### src/rtl/time_keeper.sv
// Real-time clock core: HH:MM:SS.hh in packed BCD, advanced from a CLK_FREQ/100 prescaler,
// with run/stop, validated loading, per-field increment and 12/24-hour display formatting.
module time_keeper #(
    parameter int CLK_FREQ = 50_000_000
) (
    input  logic        CLK,
    input  logic        RESET,
    input  logic        RUN,
    input  logic        MODE_12H,
    input  logic        LOAD,
    input  logic [23:0] LOAD_DATA,
    input  logic        INC,
    input  logic [1:0]  INC_SEL,
    output logic [31:0] TIME_DATA,
    output logic        PM,
    output logic        SEC_TICK,
    output logic        LOAD_ERR
);

    localparam int DIV     = CLK_FREQ / 100;
    localparam int PRESC_W = (DIV > 1) ? $clog2(DIV) : 1;
    localparam logic [PRESC_W-1:0] PRESC_LAST = PRESC_W'(DIV - 1);

    typedef enum logic [1:0] {
        SEL_SEC  = 2'd0,
        SEL_MIN  = 2'd1,
        SEL_HOUR = 2'd2,
        SEL_HUND = 2'd3
    } inc_sel_e;

    logic [7:0]         hour_q, hour_d;
    logic [7:0]         min_q,  min_d;
    logic [7:0]         sec_q,  sec_d;
    logic [7:0]         hund_q, hund_d;
    logic [PRESC_W-1:0] presc_q, presc_d;
    logic               sec_tick_q, sec_tick_d;
    logic               load_err_q, load_err_d;

    logic               presc_wrap;
    logic               load_valid;
    logic [7:0]         hour_disp;
    inc_sel_e           inc_field;

    // Increment a two-digit BCD value, wrapping to 00 once it has reached lim.
    function automatic logic [7:0] bcd_inc(input logic [7:0] v, input logic [7:0] lim);
        logic [7:0] r;
        if (v == lim) begin
            r = 8'h00;
        end else if (v[3:0] == 4'd9) begin
            r = {v[7:4] + 4'd1, 4'd0};
        end else begin
            r = {v[7:4], v[3:0] + 4'd1};
        end
        return r;
    endfunction

    function automatic logic bcd_ok(input logic [7:0] v, input logic [7:0] lim);
        return (v[7:4] <= 4'd9) && (v[3:0] <= 4'd9) && (v <= lim);
    endfunction

    assign presc_wrap = RUN && (presc_q == PRESC_LAST);
    assign load_valid = bcd_ok(LOAD_DATA[23:16], 8'h23) &&
                        bcd_ok(LOAD_DATA[15:8],  8'h59) &&
                        bcd_ok(LOAD_DATA[7:0],   8'h59);
    assign inc_field  = inc_sel_e'(INC_SEL);

    always_comb begin
        hour_d     = hour_q;
        min_d      = min_q;
        sec_d      = sec_q;
        hund_d     = hund_q;
        sec_tick_d = 1'b0;
        load_err_d = 1'b0;

        if (!RUN) begin
            presc_d = presc_q;
        end else if (presc_wrap) begin
            presc_d = '0;
        end else begin
            presc_d = presc_q + 1'b1;
        end

        // Strobes win over the tick; a tick landing on a strobe cycle is simply dropped.
        if (LOAD) begin
            if (load_valid) begin
                hour_d  = LOAD_DATA[23:16];
                min_d   = LOAD_DATA[15:8];
                sec_d   = LOAD_DATA[7:0];
                hund_d  = 8'h00;
                presc_d = '0;
            end else begin
                load_err_d = 1'b1;
            end
        end else if (INC) begin
            case (inc_field)
                SEL_SEC:  sec_d  = bcd_inc(sec_q,  8'h59);
                SEL_MIN:  min_d  = bcd_inc(min_q,  8'h59);
                SEL_HOUR: hour_d = bcd_inc(hour_q, 8'h23);
                SEL_HUND: begin
                    hund_d  = 8'h00;
                    presc_d = '0;
                end
                default: ;
            endcase
        end else if (presc_wrap) begin
            hund_d = bcd_inc(hund_q, 8'h99);
            if (hund_q == 8'h99) begin
                sec_d      = bcd_inc(sec_q, 8'h59);
                sec_tick_d = 1'b1;
                if (sec_q == 8'h59) begin
                    min_d = bcd_inc(min_q, 8'h59);
                    if (min_q == 8'h59) begin
                        hour_d = bcd_inc(hour_q, 8'h23);
                    end
                end
            end
        end
    end

    always_ff @(posedge CLK or negedge RESET) begin
        if (!RESET) begin
            hour_q     <= 8'h00;
            min_q      <= 8'h00;
            sec_q      <= 8'h00;
            hund_q     <= 8'h00;
            presc_q    <= '0;
            sec_tick_q <= 1'b0;
            load_err_q <= 1'b0;
        end else begin
            hour_q     <= hour_d;
            min_q      <= min_d;
            sec_q      <= sec_d;
            hund_q     <= hund_d;
            presc_q    <= presc_d;
            sec_tick_q <= sec_tick_d;
            load_err_q <= load_err_d;
        end
    end

    // 12-hour display: 00 shows as 12, 13..23 drop by twelve while staying in BCD.
    always_comb begin
        hour_disp = hour_q;
        if (MODE_12H) begin
            case (hour_q)
                8'h00:   hour_disp = 8'h12;
                8'h13:   hour_disp = 8'h01;
                8'h14:   hour_disp = 8'h02;
                8'h15:   hour_disp = 8'h03;
                8'h16:   hour_disp = 8'h04;
                8'h17:   hour_disp = 8'h05;
                8'h18:   hour_disp = 8'h06;
                8'h19:   hour_disp = 8'h07;
                8'h20:   hour_disp = 8'h08;
                8'h21:   hour_disp = 8'h09;
                8'h22:   hour_disp = 8'h10;
                8'h23:   hour_disp = 8'h11;
                default: hour_disp = hour_q;
            endcase
        end
    end

    assign TIME_DATA = {hour_disp, min_q, sec_q, hund_q};
    assign PM        = MODE_12H && (hour_q >= 8'h12);
    assign SEC_TICK  = sec_tick_q;
    assign LOAD_ERR  = load_err_q;

endmodule

### config.mk
export PLATFORM = asap7
export DESIGN_NAME = time_keeper
export DESIGN_NICKNAME = d
export VERILOG_FILES = /design/src/rtl/time_keeper.sv
export SDC_FILE = /design/constraint.sdc
export NUM_CORES = 1
export LEC_CHECK = 0
export BUFFER_PORTS_ARGS = -buffer_cell BUFx2_ASAP7_75t_R
export CORE_AREA = 1 1 14.9 17.8
export CORNER = TC
export CTS_CLUSTER_SIZE = 10
export DETAILED_ROUTE_END_ITERATION = 6
export DIE_AREA = 0 0 15.9 18.8
export HOLD_SLACK_MARGIN = 3.0
export PLACE_DENSITY = 0.45
export SLEW_MARGIN = 10
export SYNTH_ARGS = -nofsm -noshare
export SYNTH_HDL_FRONTEND = slang
export SYNTH_SLANG_ARGS = --single-unit
### constraint.sdc
# times in ps, capacitances in fF
create_clock -name CLK -period 290 [get_ports CLK]
set_input_delay 29 -clock CLK [delete_from_list [all_inputs] [get_ports CLK]]
set_output_delay 29 -clock CLK [all_outputs]
set_load 1 [all_outputs]
# Word level (Yosys, flattened, before mapping)
# Cells that the tools add are included.
dict set report word_totals {
  input_bits 32
  reg_bits 53
}
dict set report op_classes {
  mux 48
  reduce_logical 22
  order_cmp 10
  addsub 9
  eq_ne 27
}
# cell count
set op_table {}
lappend op_table {{two-way mux 8 bit} 35}
lappend op_table {{two-way mux 19 bit} 6}
lappend op_table {{case mux 8 bit (12 select lines)} 1}
lappend op_table {{equality test 8 x 5 -> 1 bit, second input constant} 7}
lappend op_table {{adder 4 x 1 -> 4 bit, second input constant} 8}
lappend op_table {{equality test 8 x 6 -> 1 bit, second input constant} 4}
lappend op_table {{<= comparator 4 bit, second input constant} 6}
lappend op_table {{adder 19 x 1 -> 19 bit, second input constant} 1}
lappend op_table {{equality test 19 bit, second input constant} 1}
lappend op_table {{equality test 4 bit, second input constant} 4}
lappend op_table {{equality test 8 x 7 -> 1 bit, second input constant} 2}
lappend op_table {{<= comparator 8 x 7 -> 1 bit, second input constant} 2}
lappend op_table {{!= test 3 x 2 -> 1 bit, second input constant} 4}
lappend op_table {{nonzero test 3 bit} 4}
lappend op_table {{logical AND 1 bit} 10}
lappend op_table {{equality test 8 bit, second input constant} 1}
lappend op_table {{greater-or-equal comparator 8 x 5 -> 1 bit, second input constant} 1}
lappend op_table {{<= comparator 8 x 6 -> 1 bit, second input constant} 1}
lappend op_table {{zero test 8 bit} 1}
lappend op_table {{AND reduction 4 bit} 2}
lappend op_table {{two-way mux 1 bit} 6}
lappend op_table {{AND reduction 6 bit} 1}
lappend op_table {{AND reduction 5 bit} 1}
lappend op_table {{equality test 2 bit, second input constant} 2}
lappend op_table {{other kinds (5)} 5}

# Logic depth before layout (Yosys ltp)
# Gate-level depths: netlist of run 1.
dict set report depth {
  depth_word 9
  ltp_mapped 8
  mapped_depth_nobuf 7
}

# Least setup slack after synthesis of run 1
# No wires, ideal clock.
dict set report synth_path {
  kind {register -> register}
  from {reg presc_q[0]}
  to {reg presc_q[13]}
  required_time_ps 271.5
  stages_incl_launch_ff 6
  slack_ps -36.9
  arrival_ps 308.3
  path_buffers 0
  period_less_slack_ps 326.9
  cell_sequence {DFFASRHQNx1 > OR5x1 > OR5x1 > OR4x1 > XOR2x2 > AND2x4}
}
dict set report synth_via {
  elab_chain_len 7
}
# element line
set synth_rtl {}
lappend synth_rtl {{from (decl)} 35} ;# logic [PRESC_W-1:0] presc_q, presc_d;
lappend synth_rtl {{from (signal assigned)} 134} ;# presc_q <= presc_d;
lappend synth_rtl {{branches (longest 2 deep; another with adder 19 x 1 -> 19 bit)} -}
lappend synth_rtl {{two-way mux 19 bit *} 77} ;# end else if (presc_wrap) begin
lappend synth_rtl {{two-way mux 19 bit *} 75} ;# if (!RUN) begin
lappend synth_rtl {{two-way mux 19 bit} 95} ;# case (inc_field)
lappend synth_rtl {{two-way mux 19 bit} 94} ;# end else if (INC) begin
lappend synth_rtl {{two-way mux 19 bit *} 84} ;# if (LOAD) begin
lappend synth_rtl {{net presc_d[13]} 35}
# Mark *: on every way through the listed nets, which the timed path passes.
# A chain may end at the register's enable or synchronous reset.

# Worst setup path after layout of run 1
dict set report layout_path {
  from {reg hour_q[4]}
  to {out TIME_DATA[28]}
}
dict set report layout_via {
  elab_chain_len 3
}
# element line
set layout_rtl {}
lappend layout_rtl {{from (decl)} 31} ;# logic [7:0] hour_q, hour_d;
lappend layout_rtl {{from (signal assigned)} 130} ;# hour_q <= hour_d;
lappend layout_rtl {{equality test 8 x 6 -> 1 bit (tied with other cells)} 144} ;# case (hour_q)
lappend layout_rtl {{case mux 8 bit (12 select lines)} 144}
lappend layout_rtl {{two-way mux 8 bit *} 143} ;# if (MODE_12H) begin
lappend layout_rtl {{to (decl)} 14} ;# output logic [31:0] TIME_DATA,
# Mark *: on every way between the ends. The rest lies on a longest branch, timed or not.

==> impl_metrics.ini, run 1 <==
[critical_path]
required_ps = 261
crit_slowest_cell = DFFASRHQNx1
path_buf_inv = 1
crit_fanout = 5
cp-end-kind = primary output
critical_path_class = flip-flop to primary output
critical_path.max_stage_delay_ps = 81
cp-start-kind = flip-flop
cp.arrival_ps = 325
cp_cell_sequence = AND2x2, AO32x1, AND3x1, OA21x2, OA211x2, AOI21x1, BUFx3
cp_top_family = compound AO/OA/AOI/OAI gates

[synth]
synth_ff_type = DFFASRHQNx1
synth_seq_area_share = 0.356
syn-cell-area_um2 = 56.4
synth-seq-cells = 53
synth.avg_cell_area_um2 = 0.129
synthCells = 437
yosysWarnings = 1
async_flop_share = 1.00
yosysUniqueCellTypes = 36

[global_routing]
grt_overflow_total = 0
grt_max_degree = 30
grt_pass1_vias = 4723
grt_pass1_wl_um = 2340
grt_use_total = 0.0609

[clocking]
cts.path.max_buffers = 2
cts.sinks = 53
cts_root_buf = BUFx4
clk_pin_slew_ps = 33
cts_max_level = 2
cts_buffers = 5
tritoncts = done
clock_latency_ps = 63

[placement]
dp_hpwl_um = 1180
place_ws_ps = -11.6
portBuffers = 66
place_congestion = 0.570
place_area_um2 = 74.0

[finish]
stdcell_area_um2 = 77.8
drive_gt1_frac = 0.436
fin_util = 0.342
diodes = 0
layout_commonest_cell = BUFx3
mostFrequentLayoutCells = 106 x BUFx3, 76 x BUFx2, 53 x DFFASRHQNx1, 53 x TIEHIx1, 48 x INVx1
area_growth_pct = 38.1
fin_nets = 687
n_fill_cell = 1142

[sta]
fmaxAchievable_mhz = 2820
setup_viol = 13
layout_setup_ws_ps = -64.4
slew_headroom = 0.708
min_period_ps = 354
tightest_slew_ps = 93.3
timing.final.crit_share = 1.22
finClkSkew_ps = 5.62
final-hold-violation-count = 0
setup_tns_ps = -321
grt_setup_unrepaired = true
slew_violations = 0

[routing]
first_iter_violations = 49
routed_wl_um = 1500
ant_nets = 0
num_vias = 4973
drc = 0
wl_per_cell_um = 1.93
firstDrtPassIters = 4
vias_per_cell = 6.39

[die]
initial_core_util = 0.248
coreArea_um2 = 228
fp.dieH_um = 18.8
rows = 61
ios = 67
die_area_um2 = 299
die_x_um = 15.9

[hold_path]
hold_class = input pin to flip-flop

[run_status]
violations = negative setup slack
status = finished with violations

[pwr]
irDropWorstVdd_mv = 2.65
power_density_mw_per_mm2 = 9640
power.leakage_nw = 63.0
power_mw = 0.750

[job]
drv_cap = 0
## cells in the mapped netlist (all sizes together), types with 2 or more instances
cell type  instances  share of area
AND2              15          0.024
AND3              32          0.050
AND4              26          0.047
AND5               8          0.017
AO21              32          0.050
AO22               7          0.016
AO221              2         0.0052
AO31               3          0.012
AO32               9          0.019
AOI21             17          0.035
BUF               30          0.040
DFFASRHQN         53           0.36
INV               53          0.042
NAND2             23          0.036
NOR2              19          0.029
OA21              15          0.027
OA211             12          0.025
OA22               2         0.0052
OAI21             11          0.023
OAI22              5          0.013
OR2                7          0.011
OR3               18          0.028
OR4               15          0.027
OR5                4         0.0083
XNOR2              6          0.017
XOR2               8          0.023
## final cells by class
class | instances | area [um^2] | area share
clock buffers | 7 | 0.656 | 0.00843
clock inverters | 1 | 0.0875 | 0.00112
inverters | 53 | 2.39 | 0.0307
multi-input cells | 300 | 32.8 | 0.421
flip-flops and latches | 53 | 20.1 | 0.258
well taps | 122 | 3.56 | 0.0457
tie cells | 53 | 2.32 | 0.0298
repair buffers | 189 | 16.0 | 0.205
## kinds of logic (layout without fill, tap and decap cells)
family,after synthesis,in the layout,share of synthesized area
xor gates and xnor gates,14,14,0.0398
other,1,53,0.000776
AOI/OAI and AO/OA,118,118,0.240
DFF,53,53,0.356
and+or+nand+nor,168,168,0.280
buffers and inverters,83,250,0.0825
## state kept, by name, summed over array words and instances (netlist names)
signal    count
LOAD_ERR      1
presc_q      19
min_q         8
sec_q         8
hour_q        8
SEC_TICK      1
hund_q        8
## metrics by stage
stage	cells	hold slack, ps
floorplan	489	7.84
global placement	746	54.9
detailed placement	746	56.5
CTS	774	4.70
global route	778	3.21
finish	778	7.07
## path summary, 6_finish.rpt
kind	to	cells past startpoint	startpoint	slack, ps
worst max-delay path	TIME_DATA[28]	7	hour_q[4]	-64
worst max register to register	presc_q[13]	5	presc_q[1]	-10
min in group asynchronous	presc_q[2]	4	RESET	10
worst min register to register	min_q[7]	1	min_q[7]	66
worst min-delay path	sec_q[2]	3	LOAD_DATA[2]	7
max in group asynchronous	hour_q[7]	5	RESET	201
## what timing repair did
item | in CTS | in global routing
endpoints found under the setup margin | 32 | 35
pin swaps | 28 | 14
cloned | 1 | 0
setup buffers | 9 | 3
hold endpoints to repair | 30 | 1
resized for setup | 14 | 8
hold buffers | 10 | 1
## report_power, final
part / internal, mW / switching (mW)
clock: 0.0400 / 0.0726
sequential: 0.202 / 0.0337
combinational: 0.210 / 0.192
total: 0.452 / 0.298
## routing by layer
layer	track usage	vias to the layer above	wire length [um]
M7	0	-	0
M6	0	0	0
M5	0.0131	0	42
M4	0.0143	39	85
M3	0.135	200	786
M2	0.132	2784	587
M1	-	1950	-
## worst min-delay path, delay by kind of cell
family | cells | cell delay, ps
buffers and inverters | 1 | 16
AO/OA/AOI/OAI | 2 | 39
Note: power is estimated with default switching activity, not from simulation.
==> run 2: changes to the inputs <==
--- a/config.mk
+++ b/config.mk
@@ -8,12 +8,13 @@
 export BUFFER_PORTS_ARGS = -buffer_cell BUFx2_ASAP7_75t_R
 export CORE_AREA = 1 1 14.9 17.8
 export CORNER = TC
+export CTS_CLUSTER_DIAMETER = 15
 export CTS_CLUSTER_SIZE = 10
 export DETAILED_ROUTE_END_ITERATION = 6
 export DIE_AREA = 0 0 15.9 18.8
-export HOLD_SLACK_MARGIN = 3.0
 export PLACE_DENSITY = 0.45
 export SLEW_MARGIN = 10
 export SYNTH_ARGS = -nofsm -noshare
 export SYNTH_HDL_FRONTEND = slang
 export SYNTH_SLANG_ARGS = --single-unit
+export TNS_END_PERCENT = 10
==> impl_metrics.ini, run 2 (synthesis gave the netlist of run 1 again) <==
[run_status]
status = finished with violations
violations = negative setup slack

[die]
ios = 67
initial_core_util = 0.248
rows = 61
coreArea_um2 = 228
fp.dieH_um = 18.8
die_area_um2 = 299
die_x_um = 15.9

[finish]
area_growth_pct = 34.7
diodes = 0
regMostFlops = presc_q
layout_commonest_cell = BUFx3
stdcell_area_um2 = 75.9
n_fill_cell = 1126
largest_reg_flops = 19
mostFrequentLayoutCells = 95 x BUFx3, 72 x BUFx2, 53 x DFFASRHQNx1, 53 x TIEHIx1, 47 x INVx1
multiInputGateArea_um2 = 31.9
fin_nets = 674
drive_gt1_frac = 0.411
seq_area_um2 = 20.1

[global_routing]
grt_max_degree = 54
grt_pass1_wl_um = 2290
grt_pass1_vias = 4684
grt_overflow_total = 0
grt_use_total = 0.0594

[routing]
wl_per_cell_um = 1.90
drc = 0
routed_wl_um = 1460
ant_nets = 0
num_vias = 4898
firstDrtPassIters = 3
vias_per_cell = 6.41
first_iter_violations = 105

[clocking]
cts.path.max_buffers = 2
clock_latency_ps = 61
cts_max_level = 2
cts.sinks = 53
cts_buffers = 5
cts_root_buf = BUFx4
clk_pin_slew_ps = 32
tritoncts = done

[placement]
dp_hpwl_um = 1160
place_congestion = 0.572
place_area_um2 = 74.0
portBuffers = 66

[sta]
setup_tns_ps = -334
tightest_slew_ps = 114
timing.final.crit_share = 1.23
finClkSkew_ps = 5.25
layout_setup_ws_ps = -67.1
slew_headroom = 0.644
timing.hold.ws_ps = 4.03
fmaxAchievable_mhz = 2800
final-hold-violation-count = 0
grt_setup_unrepaired = true
min_period_ps = 357
slew_violations = 0
setup_viol = 15

[job]
drv_cap = 0

[critical_path]
crit_slowest_cell = DFFASRHQNx1
cp-start-kind = flip-flop
critical_path_class = flip-flop to primary output
required_ps = 261
cp_cell_sequence = AND2x2, AO32x1, AND3x1, OA21x2, OA211x2, AOI21x1, BUFx3
cp.arrival_ps = 328
crit_fanout = 5
critical_path.max_stage_delay_ps = 84
cp-end-kind = primary output

[pwr]
internal_power_mw = 0.455
irDropWorstVdd_mv = 2.36
power_frac_seq = 0.315
switching_power_mw = 0.291
power.leakage_nw = 61.1
power_density_mw_per_mm2 = 9830
pwr-share-comb = 0.530
swShare = 0.390
clockPowerShare = 0.155

[hold_path]
hold_class = input pin to flip-flop
[run 2: cell types whose count changed in the layout (fill, tap and decap cells not counted), moves of 3 or more]
cell	change
AND5x2	-3
AND5x1	+3
BUFx2	-4
BUFx3	-11
[run 2: power by group through the flow]
stage	logic, mW	clock network [mW]	registers, mW
floorplan	0.247	0	0.237
global placement	0.390	0	0.240
detailed placement	0.390	0	0.240
CTS	0.397	0.119	0.235
global route	0.416	0.125	0.238
finish	0.396	0.116	0.235
[run 2: worst paths after layout]
check,from,endpoint,slack (ps),cells after the start
min in group asynchronous,RESET,min_q[0],12,4
min reg2reg,hund_q[1],hund_q[1],72,2
max in group asynchronous,RESET,SEC_TICK,237,4
min,LOAD_DATA[7],sec_q[7],4,4
max,hour_q[4],TIME_DATA[28],-67,7
max reg2reg,presc_q[1],presc_q[11],-10,6
[run 2: final cells by class]
cell class                 count  area share
timing repair buffer         176       0.197
inverter                      53      0.0317
multi-input combinational    300       0.420
sequential                    53       0.265
clock buffer                   7     0.00998
tie                           53      0.0305
tap                          122      0.0469
[run 2: worst max-delay path: cells and delay by family (launching register included)]
kind,cells,cell delay [ps]
AOI/OAI and AO/OA,4,110
buffers and inverters,1,18
and+or+nand+nor,2,53
DFF,1,84
[run 2: through the flow]
step                      total power, mW   util  setup slack, ps  std cells
after floorplan                     0.484      -            -32.0        489
after global placement              0.629  0.325            -9.17        748
after detailed placement            0.629  0.325            -11.3        748
after CTS                           0.751  0.333            -67.8        763
after global routing                0.779  0.334            -77.5        764
final                               0.747  0.334            -67.1        764
[run 2: repair_timing]
action / 4_1_cts / 5_1_grt
hold buffers: 7 / 1
pin swaps: 21 / 11
resized for setup: 11 / 2
endpoints found under the hold margin: 59 / 3
setup endpoints to repair: 38 / 32
setup buffers: 1 / 0
[run 2: metal layers]
layer  share of wire  routed length (um)  GRT usage  vias up
M7                 0                   0          0        -
M6                 0                   0          0        0
M5             0.036                  52     0.0155        0
M4             0.052                  76     0.0136       49
M3              0.53                 773      0.131      189
M2              0.38                 553      0.127     2737
M1                 -                   -          -     1923
